==> src/rtl/fft_ctrl_pkg.sv <==
// ---------------------------------------------------------------------------
// fft_ctrl_pkg
// Shared types and default constants for the radix-2 SDF stage sequencer.
//   state_t : sequencer states (IDLE, RUN, DRAIN)
//   tag_t   : per-beat framing tag carried alongside the datapath latency
// ---------------------------------------------------------------------------
package fft_ctrl_pkg;

    localparam int NUM_DEF       = 16;   // lanes per beat
    localparam int DATA_DEF      = 512;  // samples per frame
    localparam int TW_IDX_W_DEF  = 3;    // twiddle index width
    localparam int PIPE_LAT_DEF  = 3;    // accepted beat -> datapath output
    localparam int DRAIN_CYC_DEF = 2;    // in_ready-low cycles after a frame

    typedef enum logic [1:0] {
        IDLE  = 2'd0,
        RUN   = 2'd1,
        DRAIN = 2'd2
    } state_t;

    typedef struct packed {
        logic valid;
        logic sof;
        logic eof;
    } tag_t;

endpackage

==> src/rtl/fft_tag_pipe.sv <==
// ---------------------------------------------------------------------------
// fft_tag_pipe
// Fixed-latency shift register for framing tags, so valid/sof/eof line up
// with the butterfly/twiddle datapath output.
//   clk       : clock, rising edge
//   rst       : synchronous active-high reset, empties the pipe
//   in_tag    : tag entering this cycle (valid=0 when no beat accepted)
//   out_tag   : tag that entered PIPE_LAT cycles earlier
//   any_valid : at least one stage holds a valid tag
// ---------------------------------------------------------------------------
module fft_tag_pipe
    import fft_ctrl_pkg::*;
#(
    parameter int PIPE_LAT = PIPE_LAT_DEF
) (
    input  logic clk,
    input  logic rst,
    input  tag_t in_tag,
    output tag_t out_tag,
    output logic any_valid
);

    tag_t                stage_q [PIPE_LAT];
    tag_t                stage_d [PIPE_LAT];
    logic [PIPE_LAT-1:0] valid_vec;

    always_comb begin
        stage_d[0] = in_tag;
        for (int i = 1; i < PIPE_LAT; i++) begin
            stage_d[i] = stage_q[i-1];
        end
    end

    always_ff @(posedge clk) begin
        for (int i = 0; i < PIPE_LAT; i++) begin
            if (rst) begin
                stage_q[i] <= '0;
            end else begin
                stage_q[i] <= stage_d[i];
            end
        end
    end

    generate
        for (genvar gi = 0; gi < PIPE_LAT; gi++) begin : g_valid
            assign valid_vec[gi] = stage_q[gi].valid;
        end
    endgenerate

    assign any_valid = |valid_vec;
    assign out_tag   = stage_q[PIPE_LAT-1];

endmodule

==> src/rtl/fft_stage_ctrl.sv <==
// ---------------------------------------------------------------------------
// fft_stage_ctrl
// Frame sequencer for one radix-2 SDF butterfly stage. Accepts beats under
// valid/ready, checks frame framing, drives the stage controls and re-times
// the frame tags to the datapath output.
//   clk         : clock, rising edge
//   rst         : synchronous reset, active-high
//   in_valid    : upstream beat valid
//   in_sof      : first beat of a frame
//   in_ready    : stage can accept a beat
//   dly_en      : delay-line write enable (one cycle after an accepted beat)
//   bf_en       : butterfly path select, follows beat index bit 0
//   tw_idx      : twiddle LUT index, beat index mod 2**TW_IDX_W (holds when idle)
//   out_valid   : datapath output beat valid
//   out_sof     : first output beat of a frame
//   out_eof     : last output beat of a completed frame
//   busy        : sequencer not idle or tags still in flight
//   err_frame   : sticky framing error
//   clr_err     : clears err_frame (a simultaneous new error wins)
//   frames_done : completed frame count, wraps
// ---------------------------------------------------------------------------
module fft_stage_ctrl
    import fft_ctrl_pkg::*;
#(
    parameter int NUM       = NUM_DEF,
    parameter int DATA      = DATA_DEF,
    parameter int COUNT     = DATA / NUM,
    parameter int TW_IDX_W  = TW_IDX_W_DEF,
    parameter int PIPE_LAT  = PIPE_LAT_DEF,
    parameter int DRAIN_CYC = DRAIN_CYC_DEF
) (
    input  logic                clk,
    input  logic                rst,
    input  logic                in_valid,
    input  logic                in_sof,
    output logic                in_ready,
    output logic                dly_en,
    output logic                bf_en,
    output logic [TW_IDX_W-1:0] tw_idx,
    output logic                out_valid,
    output logic                out_sof,
    output logic                out_eof,
    output logic                busy,
    output logic                err_frame,
    input  logic                clr_err,
    output logic [15:0]         frames_done
);

    localparam int CNT_W = $clog2(COUNT);
    localparam int DRN_W = (DRAIN_CYC > 1) ? $clog2(DRAIN_CYC) : 1;
    localparam logic [CNT_W-1:0] LAST_BEAT = CNT_W'(COUNT - 1);
    localparam logic [DRN_W-1:0] DRN_LAST  = DRN_W'(DRAIN_CYC - 1);

    state_t                state_q, state_d;
    logic [CNT_W-1:0]      beat_cnt_q, beat_cnt_d;
    logic [DRN_W-1:0]      drain_cnt_q, drain_cnt_d;
    logic                  dly_en_q, dly_en_d;
    logic                  bf_en_q, bf_en_d;
    logic [TW_IDX_W-1:0]   tw_idx_q, tw_idx_d;
    logic                  err_q, err_d;
    logic [15:0]           frames_q, frames_d;

    logic                  ready_c;
    logic                  acc;
    logic                  tag_acc;     // accepted beat that belongs to a frame
    logic                  set_err;
    logic [CNT_W-1:0]      beat_idx;
    tag_t                  in_tag;
    tag_t                  out_tag;
    logic                  pipe_busy;

    // Gated by rst directly so in_ready reads 0 while reset is held and 1 on
    // the very first cycle after it is released.
    assign ready_c = !rst && (state_q != DRAIN);
    assign acc     = in_valid && ready_c;

    always_comb begin
        state_d     = state_q;
        beat_cnt_d  = beat_cnt_q;
        drain_cnt_d = drain_cnt_q;
        tag_acc     = 1'b0;
        set_err     = 1'b0;
        beat_idx    = '0;
        case (state_q)
            IDLE: begin
                if (acc) begin
                    if (in_sof) begin
                        tag_acc    = 1'b1;
                        beat_cnt_d = CNT_W'(1);
                        state_d    = RUN;
                    end else begin
                        // Orphan beat: dropped without a tag.
                        set_err = 1'b1;
                    end
                end
            end
            RUN: begin
                if (acc) begin
                    tag_acc = 1'b1;
                    if (in_sof) begin
                        // Early restart: current frame abandoned, new one
                        // starts at beat 0 with this beat.
                        set_err    = 1'b1;
                        beat_cnt_d = CNT_W'(1);
                    end else begin
                        beat_idx = beat_cnt_q;
                        if (beat_cnt_q == LAST_BEAT) begin
                            beat_cnt_d  = '0;
                            drain_cnt_d = '0;
                            state_d     = DRAIN;
                        end else begin
                            beat_cnt_d = beat_cnt_q + CNT_W'(1);
                        end
                    end
                end else if (!in_valid) begin
                    // The datapath is free-running, a bubble breaks the frame.
                    set_err    = 1'b1;
                    beat_cnt_d = '0;
                    state_d    = IDLE;
                end
            end
            DRAIN: begin
                if (drain_cnt_q == DRN_LAST) begin
                    state_d = IDLE;
                end else begin
                    drain_cnt_d = drain_cnt_q + DRN_W'(1);
                end
            end
            default: begin
                state_d = IDLE;
            end
        endcase
    end

    always_comb begin
        dly_en_d = tag_acc;
        bf_en_d  = tag_acc && beat_idx[0];
        tw_idx_d = tag_acc ? beat_idx[TW_IDX_W-1:0] : tw_idx_q;

        in_tag       = '0;
        in_tag.valid = tag_acc;
        in_tag.sof   = tag_acc && (beat_idx == '0);
        in_tag.eof   = tag_acc && (beat_idx == LAST_BEAT);

        err_d = err_q;
        if (set_err) begin
            err_d = 1'b1;
        end else if (clr_err) begin
            err_d = 1'b0;
        end

        frames_d = frames_q;
        if (out_tag.valid && out_tag.eof) begin
            frames_d = frames_q + 16'd1;
        end
    end

    always_ff @(posedge clk) begin
        if (rst) begin
            state_q     <= IDLE;
            beat_cnt_q  <= '0;
            drain_cnt_q <= '0;
            dly_en_q    <= 1'b0;
            bf_en_q     <= 1'b0;
            tw_idx_q    <= '0;
            err_q       <= 1'b0;
            frames_q    <= '0;
        end else begin
            state_q     <= state_d;
            beat_cnt_q  <= beat_cnt_d;
            drain_cnt_q <= drain_cnt_d;
            dly_en_q    <= dly_en_d;
            bf_en_q     <= bf_en_d;
            tw_idx_q    <= tw_idx_d;
            err_q       <= err_d;
            frames_q    <= frames_d;
        end
    end

    fft_tag_pipe #(
        .PIPE_LAT (PIPE_LAT)
    ) u_tag_pipe (
        .clk       (clk),
        .rst       (rst),
        .in_tag    (in_tag),
        .out_tag   (out_tag),
        .any_valid (pipe_busy)
    );

    assign in_ready    = ready_c;
    assign dly_en      = dly_en_q;
    assign bf_en       = bf_en_q;
    assign tw_idx      = tw_idx_q;
    assign out_valid   = out_tag.valid;
    assign out_sof     = out_tag.sof;
    assign out_eof     = out_tag.eof;
    assign busy        = (state_q != IDLE) || pipe_busy;
    assign err_frame   = err_q;
    assign frames_done = frames_q;

endmodule

==> config.mk <==
export PLATFORM = asap7
export DESIGN_NAME = fft_stage_ctrl
export DESIGN_NICKNAME = d
export VERILOG_FILES = /design/src/rtl/fft_ctrl_pkg.sv /design/src/rtl/fft_tag_pipe.sv /design/src/rtl/fft_stage_ctrl.sv
export SDC_FILE = /design/constraint.sdc
export NUM_CORES = 1
export LEC_CHECK = 0
export CAP_MARGIN = 20
export CORE_MARGIN = 2
export CORE_UTILIZATION = 40
export CORNER = BC
export CTS_BUF_LIST = BUFx4_ASAP7_75t_R BUFx8_ASAP7_75t_R BUFx16f_ASAP7_75t_R
export CTS_CLUSTER_DIAMETER = 8
export CTS_CLUSTER_SIZE = 25
export DETAILED_ROUTE_END_ITERATION = 16
export DONT_BUFFER_PORTS = 1
export GPL_ROUTABILITY_DRIVEN = 0
export GPL_TIMING_DRIVEN = 0
export PLACE_DENSITY_LB_ADDON = 0.3
export SYNTH_ARGS = -nofsm -noshare
export SYNTH_HDL_FRONTEND = slang
export SYNTH_SLANG_ARGS = --single-unit
==> constraint.sdc <==
# times in ps, capacitances in fF
create_clock -name clk -period 275 [get_ports clk]
set_input_delay 55 -clock clk [delete_from_list [all_inputs] [get_ports clk]]
set_output_delay 55 -clock clk [all_outputs]
set_load 2 [all_outputs]
**Word level (Yosys, flattened, before mapping)**

Memories as Yosys holds them, arrays and structs flattened.
Cells that the tools add are included.

- Bits in registers: 30
- Logic and storage cells: 87
- Input port bits: 5
- Memory bits (writable): 9
- Memories: 1
- Output and inout bits: 27

Memory list:

| name | depth | bits a word | rd ports | clocked after Yosys merged registers in | write ports | line | RTL |
|---|---|---|---|---|---|---|---|
| u_tag_pipe.stage_q | 3 | 3 | 3 | 0 | 3 | fft_tag_pipe.sv:23 | `tag_t stage_q [PIPE_LAT];` |

- Eq/ne operators: 14
- Add/subtract/negate cells: 3
- Reductions and logical operators: 18
- Multiplexer cells: 40
- Bitwise operators: 3

Operators with widths:

| kind | count |
|---|---|
| two-way mux 5 bit | 9 |
| adder 16 x 1 -> 16 bit (second input constant) | 1 |
| two-way mux 1 bit | 16 |
| two-way mux 2 bit | 7 |
| != test 2 bit (second input constant) | 7 |
| == test 5 bit (second input constant) | 2 |
| case mux 5 bit (2 select lines) | 1 |
| two-way mux 3 bit | 3 |
| != test 3 bit (second input constant) | 3 |
| AND reduction 4 bit | 2 |
| nonzero test 2 bit | 4 |
| logical AND 1 bit | 6 |
| case mux 1 bit (2 select lines) | 3 |
| case mux 2 bit (3 select lines) | 1 |
| AND reduction 6 bit | 1 |
| adder 5 x 1 -> 5 bit (second input constant) | 1 |
| logical NOT 5 bit | 1 |
| OR 1 bit | 3 |
| OR reduction 3 bit | 1 |
| == test 2 x 1 -> 1 bit (second input constant) | 1 |
| == test 2 bit (second input constant) | 1 |
| logical NOT 2 bit | 1 |
| adder 1 bit (second input constant) | 1 |
| logical NOT 1 bit | 1 |
| logical OR 1 bit | 1 |

**Depth between registers and ports, before layout**

Gate-level depths: netlist of run 1.

- Depth after elaboration: 8
- Mapped depth: 6

**By module**

From an unflattened synthesis of run 1, not the netlist that was laid out.

- Cells, all modules: 209
- Area total of the unflattened synthesis: 26.273 um^2

Modules (own cells, without submodules):

| module | cells an instance | instances | area an instance (um^2) |
|---|---|---|---|
| fft_stage_ctrl | 184 | 1 | 22.176 |
| fft_tag_pipe | 25 | 1 | 4.097 |

**Worst setup path after synthesis of run 1**

No wires, ideal clock.

- Kind: input port to output port
- Start point: in rst
- End point: out in_ready
- Data arrival time: 131.3 ps
- Setup slack: 88.7 ps
- Data required time: 220.0 ps
- Buffers on the path: 2
- Cell stages on the path: 4
- Cell sequence: BUFx2 INVx1 BUFx2 OA21x2

- Longest elaborated chain between the ends: 2

Ends and longest elaborated chain:

| element | line | RTL |
|---|---|---|
| from (decl) | fft_stage_ctrl.sv:33 | `input logic rst,` |
| logical NOT 1 bit | fft_stage_ctrl.sv:74 | `assign ready_c = !rst && (state_q != DRAIN);` |
| logical AND 1 bit | fft_stage_ctrl.sv:74 |  |
| to (decl) | fft_stage_ctrl.sv:36 | `output logic in_ready,` |

No other way between the ends.

**Final worst setup path of run 1**

- Start point: reg state_q[1]
- End point: out busy

- Longest elaborated chain between the ends: 2

Ends and longest elaborated chain:

| element | line | RTL |
|---|---|---|
| from (decl) | fft_stage_ctrl.sv:54 | `state_t state_q, state_d;` |
| from (signal assigned) | fft_stage_ctrl.sv:169 | `state_q <= state_d;` |
| nonzero test 2 bit | fft_stage_ctrl.sv:197 | `assign busy = (state_q != IDLE) \|\| pipe_busy;` |
| logical OR 1 bit | fft_stage_ctrl.sv:197 |  |
| to (decl) | fft_stage_ctrl.sv:43 | `output logic busy,` |

No other way between the ends.

==> results of run 1 <==
registers in the layout, summed over array words and instances, names as in the netlist:
signal,count
frames_done,16
u_tag_pipe.stage_q,9
beat_cnt_q,5
tw_idx,3
state_q,2
bf_en,1
drain_cnt_q,1
err_frame,1
through the flow:
| stage | util | power [mW] | hold slack (ps) |
|---|---|---|---|
| global placement | 0.454 | 0.324 | 32.9 |
| CTS | 0.467 | 0.454 | 15.8 |
| finish | 0.467 | 0.452 | 16.4 |
| detailed placement | 0.454 | 0.324 | 33.1 |
| global route | 0.467 | 0.464 | 15.9 |
| floorplan | - | 0.315 | 32.8 |
synth_stat cells (all sizes together) (3+ instances only):
master   n  area share
DFFHQN  38        0.44
OA21     8       0.032
BUF     13       0.041
XNOR2    4       0.026
OAI21   11       0.051
OA211    7       0.032
OR4      6       0.025
AO21     6       0.021
OR2      3       0.010
INV     35       0.060
OR5      7       0.032
OR3     10       0.036
NOR2    15       0.052
AND2     9       0.033
AND3    11       0.039
NAND2    4       0.014
layer usage:
layer / wire (um) / share of wire / global-route usage
M6: 0 / 0 / 0
M3: 185 / 0.42 / 0.0663
M5: 14 / 0.032 / 0.0120
M7: 0 / 0 / 0
M2: 184 / 0.42 / 0.0868
M4: 52 / 0.12 / 0.0254
layout by cell type, fill, tap and decap left out:
cell type  count
AND5x1         1
AND3x2         2
BUFx2         11
OA21x2         8
XNOR2x1        1
OR3x1          9
NAND3x1        2
AOI211x1       1
XNOR2x2        3
AO22x1         1
NOR3x1         1
NOR2x1        15
INVx1         35
BUFx6f         1
OR2x2          3
OR4x2          1
AND2x2         8
OR4x1          5
AND3x1         9
OAI22x1        2
OR5x1          7
INVx3          2
OAI21x1       11
AND2x4         1
AO21x1         6
AND4x1         1
BUFx3          1
BUFx8          1
DFFHQNx1      38
OA211x2        7
BUFx4          5
OR3x4          1
NAND2x1        4
AOI21x1        2
area by class of cell:
type	count	area, um2
clock inverters	2	0.146
clock buffers	6	0.685
multi-input cells	112	11.8
inverters	35	1.53
plain buffers	13	1.04
flip-flops and latches	38	11.1
fillers	329	31.7
well taps	56	1.63
logic make-up (layout without fill, tap and decap cells):
| family | after synthesis | after routing | share of synthesized area |
|---|---|---|---|
| and+or+nand+nor | 70 | 70 | 0.269 |
| buffers and inverters | 48 | 56 | 0.101 |
| AOI/OAI and AO/OA | 38 | 38 | 0.168 |
| DFF | 38 | 38 | 0.436 |
| xor gates and xnor gates | 4 | 4 | 0.0258 |
power by group through the flow:
stage               clock network [mW]  registers (mW)  logic (mW)
floorplan                            0           0.236      0.0791
global placement                     0           0.236      0.0874
detailed placement                   0           0.236      0.0876
global route                     0.144           0.229      0.0914
finish                           0.136           0.228      0.0870
CTS                              0.137           0.228      0.0878
worst max path at each step:
stage | to | slack, ps | cells past startpoint
6_report | busy | 54 | 4
5_1_grt | busy | 47 | 4
4_1_cts | busy | 53 | 4
3_5_place_dp | in_ready | 76 | 4
3_3_place_gp | in_ready | 76 | 4
2_1_floorplan | in_ready | 89 | 4
==> impl_metrics.ini, run 1 <==
[critical_path]
path_max_fanout = 10
crit_family = simple AND/OR/NAND/NOR gates
cp-startpoint = state_q[1]
worstSetupStartpointType = register
slowest_stage = DFFHQNx1
end_kind = output port
critPathKind = reg2out
rr_startpoint = frames_done[1]
r2r_slack_ps = 88
crit_chain = BUFx2 > AND2x2 > AND4x1 > INVx1
slowest_delay_ps = 43
arrival_ps = 166
ff2ff_path_depth = 6
cp.required_ps = 220
rr_endpoint = frames_done[15]
cp_num_buf_inv = 2

[floorplanning]
die_area_um2 = 143
core_region_area_um2 = 59.6
die_w_um = 12.0
io_pins = 32
row_count = 28
start_util = 0.426
die_y_um = 12.0

[logic_synthesis]
synthArstFlopShare = 0
ys_warn_count = 1
syn_nets = 203
synthCells = 198
avgSynthCellArea_um2 = 0.128
synth-main-ff-cell = DFFHQNx1
syn_area_um2 = 25.4
yosysSeqAreaShare = 0.436
synth_cell_types = 31
ys_ff_latch = 38

[final_layout]
nets = 210
area_growth_pct = 9.70
final_area_um2 = 27.9
diodes = 0
drive_above_1_share = 0.267
layoutNonFillerInstCount = 262

[pwr]
p_sw_frac = 0.282
p_seq_frac = 0.506
powerDensity_nw_per_um2 = 16200
combinationalPowerShare = 0.193
leakage_nw = 16.2
p_int_mw = 0.324
max-vdd-ir-drop_uv = 3320
power.share.clock = 0.302
power.switching_mw = 0.127

[clock_network]
cts.sinks = 38
cts_buffers = 5
post_cts.repair.setup_buffers = 0
root_buffer = BUFx4
cts_tree = built
clkLatencyLatePin_ps = 41
cts_hold_buf = 0
clock_path_buffers = 2
htreeDepth = 2
clk_pin_slew_worst_paths_ps = 18
ctsResizeCount = 0

[global_route]
grt_pass1_vias = 1461
grt_use_total = 0.0386
grt_pass1_wl_um = 695
grt_overflow_total = 0
grt_max_degree = 13

[run]
cap_violations = 0

[sta]
slew_violations = 0
final.setup.worst_slack_ps = 54.0
tightest_slew_ps = 63.7
slew_headroom = 0.801
setup_viol = 0
fin_crit_sh = 0.804
period_needed_ps = 221
final_hold_viol_count = 0
tns_ps = 0
rsz0062_at_grt = no
skew_ps = 2.26
clock.fmax_mhz = 4520

[place]
place_area_um2 = 27.0
place_ws_ps = 75.7
dp_hpwl_um = 329
io_buffers = 0
place_inst = 254

[drt]
wl_per_cell_um = 1.67
drc_errors = 0
ant_nets = 0
drt-total-wl_um = 437
first_pass_iters = 3
vias_per_cell = 6.09
drtIter0Drc = 58
vias = 1596

[hold_path]
hold_path_depth = 1
min_to = u_tag_pipe.stage_q[0][2]
worstHoldPathType = in2reg
worstHoldStart = rst

[status]
outcome = completed
Power figures use the tool's default switching activity.
==> inputs of run 2 (changes only) <==
==> constraint.sdc (replaced) <==
# times in ps, capacitances in fF
create_clock -name clk -period 210 [get_ports clk]
set_input_delay 42 -clock clk [delete_from_list [all_inputs] [get_ports clk]]
set_output_delay 42 -clock clk [all_outputs]
set_load 2 [all_outputs]
==> impl_metrics.ini, run 2 (synthesized netlist as in run 1, its figures left out) <==
[final_layout]
mostFrequentLayoutCells = DFFHQNx1, INVx1, NOR2x1
diodes = 0
fill_cells = 330
multiInputGateArea_um2 = 11.8
final_area_um2 = 27.9
drive_above_1_share = 0.267
largest_reg_flops = 16
mostFrequentLayoutCell = DFFHQNx1
nets = 210
regArea_um2 = 11.1
area_growth_pct = 9.82

[sta]
clock.fmax_mhz = 4940
setup_viol = 0
slew_violations = 0
period_needed_ps = 202
final_hold_viol_count = 0
slew_headroom = 0.802
tightest_slew_ps = 63.3
fin_crit_sh = 0.964
tns_ps = 0
rsz0062_at_grt = no
skew_ps = 2.25

[floorplanning]
io_pins = 32
die_area_um2 = 143
die_y_um = 12.0
core_region_area_um2 = 59.6
start_util = 0.426
row_count = 28
die_w_um = 12.0

[hold_path]
worstHoldStart = rst
min_to = u_tag_pipe.stage_q[0][2]
worstHoldPathType = in2reg
hold_path_depth = 1

[clock_network]
htreeDepth = 2
cts_tree = built
clk_pin_slew_worst_paths_ps = 18
cts.sinks = 38
cts_hold_buf = 0
clkLatencyLatePin_ps = 41
clock_path_buffers = 2
cts_buffers = 5
root_buffer = BUFx4
post_cts.repair.setup_buffers = 0

[place]
place_area_um2 = 27.0
dp_hpwl_um = 329
io_buffers = 0

[global_route]
grt_pass1_wl_um = 695
grt_use_total = 0.0386
grt_max_degree = 13
grt_pass1_vias = 1461
grt_overflow_total = 0

[pwr]
max-vdd-ir-drop_uv = 4560
leakage_nw = 16.3
powerDensity_nw_per_um2 = 21300

[critical_path]
rr_startpoint = frames_done[1]
rr_endpoint = frames_done[15]
critPathKind = reg2out
r2r_slack_ps = 23
end_kind = output port
worstSetupStartpointType = register
cp.required_ps = 168
path_max_fanout = 10
ff2ff_path_depth = 6
arrival_ps = 160

[run]
cap_violations = 0

[drt]
drtIter0Drc = 60
drc_errors = 0
vias = 1579
wl_m4_um = 50
wl_per_cell_um = 1.67
vias_per_cell = 6.03
ant_nets = 0
wl_m2_um = 188
first_pass_iters = 3
wl_m3_um = 185
drt-total-wl_um = 437

[status]
outcome = completed
run 2: critical path, cell delays in order (launching register included):
cell and delay, ps:
DFFHQNx1 43, BUFx3 23, AND2x2 20, AND4x1 22
INVx1 10
run 2: cell type report:
cell class | count | area share
clock buffers | 6 | 0.0246
well taps | 56 | 0.0585
plain buffers | 13 | 0.0382
inverters | 35 | 0.0549
flip-flops and latches | 38 | 0.397
clock inverters | 2 | 0.00523
multi-input cells | 112 | 0.421
run 2: per-layer routing:
layer,up-vias,part of all wire,global-route usage
M7,-,0,0
M6,0,0,0
M5,0,0.030,0.0120
M4,22,0.11,0.0254
M3,69,0.42,0.0663
M2,819,0.43,0.0868
M1,669,-,-
run 2: metrics by stage:
stage	setup WS (ps)	cells	hold slack (ps)	total power [mW]	utilization
3_5_place_dp	20.0	254	33.1	0.424	0.454
5_1_grt	0.960	262	2.87	0.610	0.468
2_1_floorplan	26.0	198	32.8	0.412	-
6_report	7.66	262	3.34	0.593	0.468
4_1_cts	1.18	262	2.77	0.594	0.467
3_3_place_gp	18.9	254	32.9	0.424	0.454
run 2: worst max path at each step:
stage              startpoint              end  cells after the start
6_report           state_q[1]             busy                      4
5_1_grt            state_q[1]             busy                      4
4_1_cts            state_q[1]             busy                      4
3_5_place_dp   frames_done[1]  frames_done[15]                      6
3_3_place_gp   frames_done[1]  frames_done[15]                      6
2_1_floorplan  frames_done[1]  frames_done[15]                      6
run 2: where the power goes:
part | switching (mW) | internal, mW | leakage, nW
clock network | 0.0949 | 0.0834 | 0.631
logic | 0.0653 | 0.0503 | 9.38
registers | 0.00703 | 0.292 | 6.24
total | 0.167 | 0.426 | 16.3
run 2: repair_timing:
item	4_1_cts	5_1_grt
endpoints found under the hold margin	0	0
endpoints found under the setup margin	0	1
gates resized for setup	0	2
==> inputs of run 3 (changes only) <==
--- a/config.mk
+++ b/config.mk
@@ -17,6 +17,7 @@
 export GPL_ROUTABILITY_DRIVEN = 0
 export GPL_TIMING_DRIVEN = 0
 export PLACE_DENSITY_LB_ADDON = 0.3
+export REMOVE_ABC_BUFFERS = 1
 export SYNTH_ARGS = -nofsm -noshare
 export SYNTH_HDL_FRONTEND = slang
 export SYNTH_SLANG_ARGS = --single-unit
==> impl_metrics.ini, run 3 (synthesized netlist as in run 1, its figures left out) <==
[critical_path]
cp.required_ps = 244
path_max_fanout = 11
end_kind = register
worstSetupStartpointType = register
arrival_ps = 237
critPathKind = reg2reg
rr_startpoint = frames_done[1]
rr_endpoint = frames_done[15]
r2r_slack_ps = 7
ff2ff_path_depth = 4

[sta]
slew_headroom = 0.637
final.setup.worst_slack_ps = 7.22
setup_viol = 0
final_hold_viol_count = 0
tns_ps = 0
skew_ps = 2.21
fin_crit_sh = 0.966
slew_violations = 0
clock.fmax_mhz = 4930
rsz0062_at_grt = no
whs_ps = 5.64
tightest_slew_ps = 116
period_needed_ps = 203

[floorplanning]
row_count = 28
start_util = 0.426
die_y_um = 12.0
core_region_area_um2 = 59.6
die_area_um2 = 143
die_w_um = 12.0
io_pins = 32

[status]
outcome = completed

[place]
dp_hpwl_um = 306
place_ws_ps = 2.07
place_inst = 241
io_buffers = 0

[pwr]
max-vdd-ir-drop_uv = 4310
leakage_nw = 15.1
powerDensity_nw_per_um2 = 21600

[global_route]
grt_max_degree = 24
grt_use_total = 0.0370
grt_pass1_vias = 1410
grt_pass1_wl_um = 672
grt_overflow_total = 0

[final_layout]
area_growth_pct = 6.03
nets = 198
drive_above_1_share = 0.232
mostFrequentLayoutCells = DFFHQNx1, INVx1, NOR2x1
diodes = 0
fill_cells = 304
mostFrequentLayoutCell = DFFHQNx1
layoutNonFillerInstCount = 250
largest_reg_flops = 16

[clock_network]
cts.sinks = 38
clkLatencyLatePin_ps = 41
cts_tree = built
post_cts.repair.setup_buffers = 0
clk_pin_slew_worst_paths_ps = 17
clock_path_buffers = 2
root_buffer = BUFx4
cts_buffers = 5
htreeDepth = 2

[drt]
wl_per_cell_um = 1.68
vias_per_cell = 6.14
drtIter0Drc = 37
drc_errors = 0
wl_m3_um = 183
vias = 1535
wl_m4_um = 41
first_pass_iters = 3
wl_m2_um = 186
ant_nets = 0
drt-total-wl_um = 421

[hold_path]
worstHoldPathType = in2reg
worstHoldStart = rst
hold_path_depth = 2
min_to = drain_cnt_q

[run]
cap_violations = 0
==> run 3: cell count changes in the layout (fill, tap and decap cells not counted), sizes merged <==
cell	delta
BUF	-12
==> run 3: worst max-delay path: stages (launching register included) <==
cell	delay, ps
DFFHQNx1	46
OR5x1	50
OR4x1	57
OAI21x1	17
AND3x2	22
==> run 3: layout make-up <==
type,instances,area [um2],area share
multi-input cells,112,11.8,0.436
inverters,35,1.53,0.0568
repair buffers,1,0.0729,0.00271
flip-flops and latches,38,11.1,0.413
clock buffers,6,0.685,0.0254
well taps,56,1.63,0.0606
clock inverters,2,0.146,0.00541
==> run 3: worst max-delay path by stage <==
stage	startpoint	endpoint	slack (ps)	depth (start not counted)
after global placement	state_q[1]	beat_cnt_q[4]	3	4
after CTS	state_q[1]	busy	0.1	3
after global routing	frames_done[1]	frames_done[15]	1	4
after detailed placement	state_q[1]	beat_cnt_q[4]	2	4
after floorplan	frames_done[1]	frames_done[15]	16	4
final	frames_done[1]	frames_done[15]	7	4
==> run 3: stage by stage <==
step | total power [mW] | utilization | area [um2]
after floorplan | 0.401 | - | 24.4
after global placement | 0.412 | 0.436 | 26.0
after detailed placement | 0.412 | 0.436 | 26.0
after CTS | 0.584 | 0.451 | 26.9
after global routing | 0.598 | 0.452 | 26.9
final | 0.581 | 0.452 | 26.9
==> run 3: power breakdown <==
group	total [mW]	leakage [nW]	internal [mW]	switching, mW
combinational	0.0866	8.13	0.0423	0.0443
sequential	0.318	6.33	0.294	0.0243
clock	0.176	0.631	0.0834	0.0925
total	0.581	15.1	0.420	0.161
==> run 3: per-layer routing <==
layer,vias up,part of all wire,GRT usage
M7,-,0,0
M6,0,0,0
M5,0,0.024,0.0103
M4,16,0.097,0.0200
M3,58,0.43,0.0652
M2,816,0.44,0.0860
M1,645,-,-
==> run 3: timing repair <==
action / 4_1_cts / 5_1_grt
setup endpoints to repair: 0 / 2
gates resized for setup: 0 / 2
endpoints found under the hold margin: 9 / 0
hold buffers: 1 / 0
